==> src/rtl/duc_ctrl_pkg.sv <==
// Shared definitions for the DUC transmit scheduler: FSM states, DUC command
// words and local-bus address defaults.
package duc_ctrl_pkg;

  typedef enum logic [3:0] {
    ST_IDLE  = 4'd0,
    ST_START = 4'd1,
    ST_DATA  = 4'd2,
    ST_PAD   = 4'd3,
    ST_GAP   = 4'd4,
    ST_END   = 4'd5,
    ST_TRIG  = 4'd6,
    ST_WAIT  = 4'd7,
    ST_DRAIN = 4'd8,
    ST_ABORT = 4'd9
  } state_e;

  localparam logic [31:0] CMD_DOWN_START = 32'h0000_5555;
  localparam logic [31:0] CMD_DOWN_END   = 32'h0000_8888;
  localparam logic [31:0] CMD_DOWN_TRIG  = 32'h0000_FFFF;
  localparam logic [31:0] CMD_CLEAR      = 32'h0000_0000;

  localparam logic [13:0] DEF_START_ADDR  = 14'd12000;
  localparam logic [13:0] DEF_CMD_ADDR    = 14'd16000;
  localparam int          DEF_FRAME_WORDS = 3840;
  localparam logic [31:0] DEF_TIMEOUT_CYC = 32'd5000000;

  localparam int WCNT_W = 12;
  // The command register only reflects the TRIG write a couple of cycles later.
  localparam logic [31:0] POLL_DLY = 32'd2;

endpackage

==> src/rtl/rr_arb2.sv <==
// Two-requester round-robin arbiter. On a tie the channel that did not hold
// the last completed grant wins; last_grant resets to 1 so ch0 wins first.
module rr_arb2 (
  input  logic       clk,
  input  logic       rst_n,
  input  logic [1:0] req,
  input  logic       upd,
  input  logic       upd_ch,
  output logic       gnt_vld,
  output logic       gnt_ch
);

  logic last_q;
  logic last_d;

  always_comb begin
    gnt_vld = |req;
    gnt_ch  = (req == 2'b11) ? ~last_q : req[1];
    last_d  = upd ? upd_ch : last_q;
  end

  always_ff @(posedge clk or negedge rst_n) begin
    if (!rst_n) begin
      last_q <= 1'b1;
    end else begin
      last_q <= last_d;
    end
  end

endmodule

==> src/rtl/duc_tx_sched.sv <==
// Local-bus master that writes one frame from ch0/ch1 into DUC baseband RAM,
// runs the download/trigger command sequence and polls for completion.
module duc_tx_sched
  import duc_ctrl_pkg::*;
#(
  parameter logic [13:0] START_ADDR  = DEF_START_ADDR,
  parameter int          FRAME_WORDS = DEF_FRAME_WORDS,
  parameter logic [13:0] CMD_ADDR    = DEF_CMD_ADDR,
  parameter logic [31:0] TIMEOUT_CYC = DEF_TIMEOUT_CYC
) (
  input  logic        rst_n,
  input  logic        lbs_clk,
  input  logic        s0_tvalid,
  output logic        s0_tready,
  input  logic [31:0] s0_tdata,
  input  logic        s0_tlast,
  input  logic        s1_tvalid,
  output logic        s1_tready,
  input  logic [31:0] s1_tdata,
  input  logic        s1_tlast,
  output logic        m_lbs_we,
  output logic [13:0] m_lbs_addr,
  output logic [31:0] m_lbs_din,
  input  logic [31:0] duc_cmd_register,
  output logic [1:0]  done,
  output logic [1:0]  err,
  output logic        busy,
  output logic        owner
);

  localparam logic [WCNT_W-1:0] LAST_W = WCNT_W'(FRAME_WORDS - 1);

  state_e              state_q, state_d;
  logic                owner_q, owner_d;
  logic [WCNT_W-1:0]   wcnt_q, wcnt_d;
  logic [31:0]         tcnt_q, tcnt_d;
  logic                eflag_q, eflag_d;
  logic                we_q, we_d;
  logic [13:0]         addr_q, addr_d;
  logic [31:0]         din_q, din_d;
  logic [1:0]          tready_q, tready_d;
  logic [1:0]          done_q, done_d;
  logic [1:0]          err_q, err_d;
  logic                busy_q, busy_d;

  logic                gnt_vld;
  logic                gnt_ch;
  logic                arb_upd;
  logic                sel_valid;
  logic [31:0]         sel_data;
  logic                sel_last;
  logic                accept;
  logic [13:0]         ram_addr;

  rr_arb2 u_arb (
    .clk     (lbs_clk),
    .rst_n   (rst_n),
    .req     ({s1_tvalid, s0_tvalid}),
    .upd     (arb_upd),
    .upd_ch  (owner_q),
    .gnt_vld (gnt_vld),
    .gnt_ch  (gnt_ch)
  );

  always_comb begin
    state_d  = state_q;
    owner_d  = owner_q;
    wcnt_d   = wcnt_q;
    tcnt_d   = tcnt_q;
    eflag_d  = eflag_q;
    we_d     = 1'b0;
    addr_d   = '0;
    din_d    = '0;
    done_d   = '0;
    err_d    = '0;
    arb_upd  = 1'b0;

    sel_valid = owner_q ? s1_tvalid : s0_tvalid;
    sel_data  = owner_q ? s1_tdata  : s0_tdata;
    sel_last  = owner_q ? s1_tlast  : s0_tlast;
    accept    = sel_valid & tready_q[owner_q];
    ram_addr  = START_ADDR + {2'b00, wcnt_q};

    case (state_q)
      ST_IDLE: begin
        if (gnt_vld) begin
          owner_d = gnt_ch;
          wcnt_d  = '0;
          eflag_d = 1'b0;
          state_d = ST_START;
        end
      end
      ST_START: begin
        we_d    = 1'b1;
        addr_d  = CMD_ADDR;
        din_d   = CMD_DOWN_START;
        state_d = ST_DATA;
      end
      ST_DATA: begin
        if (accept) begin
          we_d   = 1'b1;
          addr_d = ram_addr;
          din_d  = sel_data;
          wcnt_d = wcnt_q + 1'b1;
          if (wcnt_q == LAST_W) begin
            if (sel_last) begin
              state_d = ST_GAP;
            end else begin
              eflag_d = 1'b1;
              state_d = ST_DRAIN;
            end
          end else if (sel_last) begin
            state_d = ST_PAD;
          end
        end
      end
      ST_PAD: begin
        we_d   = 1'b1;
        addr_d = ram_addr;
        wcnt_d = wcnt_q + 1'b1;
        if (wcnt_q == LAST_W) begin
          state_d = ST_GAP;
        end
      end
      ST_GAP: begin
        // In-range address with we low drops the DUC's RAM write enable.
        addr_d  = START_ADDR;
        state_d = ST_END;
      end
      ST_END: begin
        we_d    = 1'b1;
        addr_d  = CMD_ADDR;
        din_d   = CMD_DOWN_END;
        state_d = eflag_q ? ST_ABORT : ST_TRIG;
      end
      ST_TRIG: begin
        we_d    = 1'b1;
        addr_d  = CMD_ADDR;
        din_d   = CMD_DOWN_TRIG;
        tcnt_d  = '0;
        state_d = ST_WAIT;
      end
      ST_WAIT: begin
        if ((tcnt_q >= POLL_DLY) && (duc_cmd_register == 32'd0)) begin
          done_d[owner_q] = 1'b1;
          arb_upd         = 1'b1;
          state_d         = ST_IDLE;
        end else if (tcnt_q == TIMEOUT_CYC - 32'd1) begin
          state_d = ST_ABORT;
        end else begin
          tcnt_d = tcnt_q + 32'd1;
        end
      end
      ST_DRAIN: begin
        if (accept && sel_last) begin
          state_d = ST_GAP;
        end
      end
      ST_ABORT: begin
        we_d           = 1'b1;
        addr_d         = CMD_ADDR;
        din_d          = CMD_CLEAR;
        err_d[owner_q] = 1'b1;
        arb_upd        = 1'b1;
        state_d        = ST_IDLE;
      end
      default: begin
        state_d = ST_IDLE;
      end
    endcase

    // tready is registered, so it is driven from the state being entered.
    tready_d = '0;
    if ((state_d == ST_DATA) || (state_d == ST_DRAIN)) begin
      tready_d[owner_d] = 1'b1;
    end
    busy_d = (state_q != ST_IDLE);
  end

  always_ff @(posedge lbs_clk or negedge rst_n) begin
    if (!rst_n) begin
      state_q  <= ST_IDLE;
      owner_q  <= 1'b0;
      wcnt_q   <= '0;
      tcnt_q   <= '0;
      eflag_q  <= 1'b0;
      we_q     <= 1'b0;
      addr_q   <= '0;
      din_q    <= '0;
      tready_q <= '0;
      done_q   <= '0;
      err_q    <= '0;
      busy_q   <= 1'b0;
    end else begin
      state_q  <= state_d;
      owner_q  <= owner_d;
      wcnt_q   <= wcnt_d;
      tcnt_q   <= tcnt_d;
      eflag_q  <= eflag_d;
      we_q     <= we_d;
      addr_q   <= addr_d;
      din_q    <= din_d;
      tready_q <= tready_d;
      done_q   <= done_d;
      err_q    <= err_d;
      busy_q   <= busy_d;
    end
  end

  assign s0_tready  = tready_q[0];
  assign s1_tready  = tready_q[1];
  assign m_lbs_we   = we_q;
  assign m_lbs_addr = addr_q;
  assign m_lbs_din  = din_q;
  assign done       = done_q;
  assign err        = err_q;
  assign busy       = busy_q;
  assign owner      = owner_q;

endmodule

==> config.mk <==
export PLATFORM = ihp-sg13g2
export DESIGN_NAME = duc_tx_sched
export DESIGN_NICKNAME = d
export VERILOG_FILES = /design/src/rtl/duc_ctrl_pkg.sv /design/src/rtl/rr_arb2.sv /design/src/rtl/duc_tx_sched.sv
export SDC_FILE = /design/constraint.sdc
export NUM_CORES = 1
export LEC_CHECK = 0
export BUFFER_PORTS_ARGS = -buffer_cell sg13g2_buf_4
export CAP_MARGIN = 20
export CORE_ASPECT_RATIO = 2
export CORE_UTILIZATION = 45
export DETAILED_ROUTE_END_ITERATION = 7
export GPL_TIMING_DRIVEN = 0
export PLACE_DENSITY = 0.68
export SLEW_MARGIN = 40
export SYNTH_ARGS = -nofsm -noshare
export SYNTH_HDL_FRONTEND = slang
export SYNTH_SLANG_ARGS = --single-unit
==> constraint.sdc <==
create_clock -name lbs_clk -period 2.7 [get_ports lbs_clk]
set_input_delay 0.135 -clock lbs_clk [delete_from_list [all_inputs] [get_ports lbs_clk]]
set_output_delay 0.135 -clock lbs_clk [all_outputs]
set_load 0.02 [all_outputs]
Yosys cells after proc, flatten, opt, wreduce, memory -nomap -nowiden
Cells that the tools add are included.
- register bits after elaboration: 105
- output and inout port bits: 55
- logic and storage cells: 106
- $add $sub $neg: 3
- order comparisons: 5
- eq/ne operators: 20
- muxes and demuxes: 46
- bitwise gates (word level): 2
- reduce and logical (&&, ||, !) cells: 17
- operators by type and width (operator ; number):
    32-bit two-way mux ; 4
    32-bit one-hot mux with 4 select lines ; 1
    32-bit one-hot mux with 2 select lines ; 1
    14-bit one-hot mux with 4 select lines ; 1
    4-bit two-way mux ; 10
    12-bit one-hot mux with 3 select lines ; 1
    4-bit one-hot mux with 9 select lines ; 1
    32-bit by 1-bit adder with 32-bit output (second input constant) ; 1
    32-bit by 23-bit equality test with 1-bit output (second input constant) ; 1
    32-bit by 2-bit greater-or-equal comparator with 1-bit output (second input constant) ; 1
    32-bit logical NOT ; 1
    12-bit two-way mux ; 2
    4-bit by 3-bit equality test with 1-bit output (second input constant) ; 4
    1-bit two-way mux ; 15
    14-bit by 12-bit adder with 14-bit output (first input constant) ; 1
    14-bit two-way mux ; 1
    12-bit by 1-bit adder with 12-bit output (second input constant) ; 1
    12-bit equality test (second input constant) ; 1
    4-bit by 2-bit equality test with 1-bit output (second input constant) ; 3
    4-bit equality test (second input constant) ; 3
    2-bit inequality test (second input constant) ; 6
    2-bit two-way mux ; 4
    1-bit one-hot mux with 2 select lines ; 3
    3-bit AND reduction ; 2
    17 further kinds ; 24

Logic depth before layout (Yosys ltp)
- depth after elaboration: 9
- depth in mapped cells: 10
- gate-level depth less buffers: 7

By module
A second synthesis with hierarchy kept.
- cells, all modules: 623
- area total of the unflattened synthesis: 9955.5 um2
- by module, submodules not included (module ; times used ; cells each ; area each (um2) ; sequential area each (um2)):
    duc_tx_sched ; 1 ; 617 ; 9863.0 ; 5094.8
    rr_arb2 ; 1 ; 6 ; 92.5 ; 49.0

Least setup slack after synthesis
No wires, ideal clock.
- path kind: reg-to-reg
- start point: register tcnt_q[2]
- end point: register tcnt_q[31]
- data arrival time: 1.250 ns
- required time: 2.578 ns
- path slack: 1.328 ns
- cell stages (with the launch flop): 8
- period minus slack after synthesis: 1.372 ns
- path through: dfrbpq_1 and4_2 nand2_1 buf_4 nor4_2 nand4_1 nor3_2 mux2_1
- word-level cells in the longest chain between the ends: 4
- elaborated cells between the ends (all ways): 10
- classes of those cells: add/sub: 1; order compare: 1; eq/ne: 3; mux: 3; reduce/logical: 2
- RTL lines (element ; line ; RTL):
    start: declaration ; duc_tx_sched.sv:36 ; logic [31:0] tcnt_q, tcnt_d;
    start signal: assignment ; duc_tx_sched.sv:198 ; tcnt_q <= tcnt_d;
    32-bit by 1-bit adder with 32-bit output or 32-bit by 2-bit greater-or-equal comparator with 1-bit output (tied branches) ; duc_tx_sched.sv:151, duc_tx_sched.sv:144 ;
    32-bit two-way mux or 1-bit logical AND (tied branches) ; duc_tx_sched.sv:148, duc_tx_sched.sv:144 ;
    32-bit two-way mux or 2-bit inequality test (tied branches) ; - ;
    32-bit one-hot mux with 2 select lines or 3-bit AND reduction (tied branches) ; - ;
Several ways; a longest one is shown, not always the timed one. The select of a mux whose other input is x is not followed.
A chain may end at the register's enable or synchronous reset.

Final worst setup path
- start point: register tcnt_q[24]
- end point: register tcnt_q[20]
- word-level cells in the longest chain between the ends: 4
- elaborated cells between the ends (all ways): 6
- classes of those cells: order compare: 1; eq/ne: 3; reduce/logical: 2
- RTL lines (element ; line ; RTL):
    32-bit by 2-bit greater-or-equal comparator with 1-bit output ; duc_tx_sched.sv:144 ; if ((tcnt_q >= POLL_DLY) && (duc_cmd_register == 32'd0)) begin
    1-bit logical AND ; duc_tx_sched.sv:144 ;
    2-bit inequality test (no source line) ; - ;
    3-bit AND reduction (no source line) (*) ; - ;
Every way passes the cells marked *; elsewhere a longest branch is shown, timed or not.

==> flow_summary.ini <==
[placement]
placed_area_um2 = 12500
portBuffers = 156
gp_congestion = 0.499
hpwlAfterDp_um = 20700
preCtsSetupSlack_ns = 0.796

[clock_network]
clockRootBuffer = buf_8
numCtsBuffers = 17
ctsHtreeMaxLevel = 4
ctsResizeCount = 0
cts_tree = built
clk-insertion-delay-late_ns = 0.30
postCtsSetupBuffers = 0
cts_num_sinks = 105
clk_pin_slew_ns = 0.03
clk_path_buf_depth = 2
cts_hold_buf = 0

[timing]
drv_fanout = 1
fmax_mhz = 514
setup_ws_ns = 0.756
slew_headroom_pct = 85.0
finalSetupTns_ns = 0
finalCriticalPeriod_ns = 1.94
worst_pin_slew_ns = 0.377
maxSlewViolCount = 0
fin_crit_sh_pct = 72.0
skew_ns = 0.00779
setup_violations = 0
rsz0062_at_grt = false
hold_viol = 0

[floorplanning]
die_y_um = 245
io_pins = 157
die-area_um2 = 34200
n_tap_cell = 0
start_util_pct = 45.7
dieWidth_um = 140
fp-row-count = 55
core_um2 = 21700

[critical_path]
cp-start-kind = register
critPathCaptureType = register
crit_fanout = 8
r2r_slack_ns = 0.76
arrival_ns = 2.12
timing_worst_setup_path_type = register to register
cp.required_ns = 2.88

[yosys]
syn_area_um2 = 9900
synth_cell_types = 37
synth_fp_nets = 702
yosysWarnings = 1
synth_cells = 600
synth_seq_cells = 105
synth.avg_cell_area_um2 = 16.5
synth_simple_gate_area_share_pct = 24.6
ys_seq_area_share_pct = 51.9
synth-xor-area-share_pct = 2.05
synth_comb_area_leader = simple AND/OR/NAND/NOR gates
synth_compound_area_share_pct = 13.5
synth_mux_area_share_pct = 2.03

[global_route]
first_global_vias = 5001
track_usage_pct = 10.1
antenna_found_initial = 0
overflow = 0
grt_max_degree = 17
grt_pass1_wl_um = 37500

[drt]
ant_nets = 0
drt_first_pass_iters = 7
drt_wl_total_um = 24800
drc = 0
via_per_inst = 6.34
first_iter_violations = 402
vias = 5221
wl_per_cell_um = 30.1

[power_and_ir_drop]
power_per_cell_area_nw_per_um2 = 368
ir_drop_v = 0.0163
leakage_uw = 0.622

[run_status]
outcome = finished, violations left
violations = fanout limit

[flow_run]
cap_viol_max_count = 0

[hold_path]
hold_class = input port to register

[final_layout]
nNetsFinal = 920
n_antenna_cell = 0
layout-drive-gt1-share_pct = 25.0
fin_area_um2 = 13300
area_delta_synth_final_pct = 34.0
n_fill_cell = 1138
==> cell usage in the layout, fill, tap and decap left out, drive strengths merged <==
| master | instances |
|---|---|
| xor2 | 7 |
| or2 | 3 |
| nor3 | 21 |
| nand2b | 5 |
| a21o | 24 |
| nand3 | 37 |
| inv | 45 |
| xnor2 | 7 |
| or4 | 2 |
| nand4 | 16 |
| a22oi | 2 |
| nor4 | 21 |
| and2 | 48 |
| buf | 256 |
| a21oi | 61 |
| and4 | 7 |
| or3 | 4 |
| nor2 | 53 |
| o21ai | 47 |
| nand3b | 2 |
| mux2 | 11 |
| nand2 | 26 |
| a221oi | 2 |
| nor2b | 8 |
| dfrbpq | 105 |
| and3 | 3 |
==> report_power, final <==
| part | switching, uW | internal, uW |
|---|---|---|
| sequential | 66.1 | 2380 |
| clock | 447 | 894 |
| combinational | 609 | 481 |
==> synth_stat cells (all sizes together) <==
cell,instances,share of area (%)
a221oi,2,0.29
xnor2,7,1.0
nand3,37,3.4
dfrbpq,105,52
and2,48,4.4
inv,38,2.1
or2,3,0.27
and3,3,0.38
nand3b,2,0.26
nor3,21,2.1
nand2,26,1.9
nor2b,8,0.73
nor4,21,3.2
and4,7,1.0
a22oi,2,0.22
buf,40,3.7
nand2b,5,0.46
a21oi,61,5.6
xor2,7,1.0
a21o,24,3.1
mux2,11,2.0
or3,4,0.51
or4,2,0.31
nor2,53,3.9
nand4,16,1.8
o21ai,47,4.3
==> final timing paths <==
check                                  start             to  depth (start not counted)
worst max-delay path              tcnt_q[24]     tcnt_q[20]                          9
worst min-delay path            s0_tdata[29]  m_lbs_din[29]                          3
worst max register to register    tcnt_q[24]     tcnt_q[20]                          9
worst min register to register     wcnt_q[4]  m_lbs_addr[4]                          1
max in group asynchronous              rst_n     state_q[1]                          5
min in group asynchronous              rst_n     wcnt_q[10]                          3
==> critical path: stages (launching register included) <==
cell and delay, ns:
dfrbpq_1 0.21, nor4_2 0.20, nand4_1 0.27, or2_1 0.20
a221oi_1 0.15, buf_4 0.16, buf_8 0.09, buf_1 0.20
nand4_1 0.18, mux2_1 0.16
==> through the flow <==
stage               utilization, %  cells  total power (uW)  hold WS (ns)
finish                        61.3    823              4880        0.0275
floorplan                        -    600              3020         0.232
CTS                           61.2    822              4900       0.00905
global route                  61.3    823              5080        0.0108
detailed placement            57.6    798              3550         0.290
global placement              56.2    756              3490         0.287
==> flip-flops by register name (all words and copies together), names as in the netlist <==
name / cells
owner: 1
wcnt_q: 12
m_lbs_din: 32
eflag_q: 1
tready_q: 2
tcnt_q: 32
m_lbs_we: 1
busy: 1
u_arb.last_q: 1
state_q: 4
done: 2
err: 2
m_lbs_addr: 14
==> layout make-up <==
class,instances,area [um2],area share [%]
sequential,105,5140,38.8
multi-input combinational,417,4180,31.5
timing repair buffer,199,2580,19.4
clock buffer,17,749,5.65
buffer,40,368,2.78
inverter,38,209,1.57
clock inverter,7,38.1,0.287
==> per-layer routing <==
| metal | part of all wire [%] | up-vias | global-route usage, % | routed length [um] |
|---|---|---|---|---|
| Metal1 | - | 2604 | - | - |
| Metal2 | 60 | 2389 | 30.7 | 14800 |
| Metal3 | 33 | 228 | 11.5 | 8210 |
| Metal4 | 7.1 | 0 | 0.753 | 1750 |
| Metal5 | 0 | - | 0 | 0 |
==> kinds of logic after synthesis <==
group                     after synthesis
DFF                                   105
buffers and inverters                  78
AOI/OAI and AO/OA                     136
xor gates and xnor gates               14
and+or+nand+nor                       256
muxes                                  11
No activity file was read; power rests on OpenSTA's default activity.
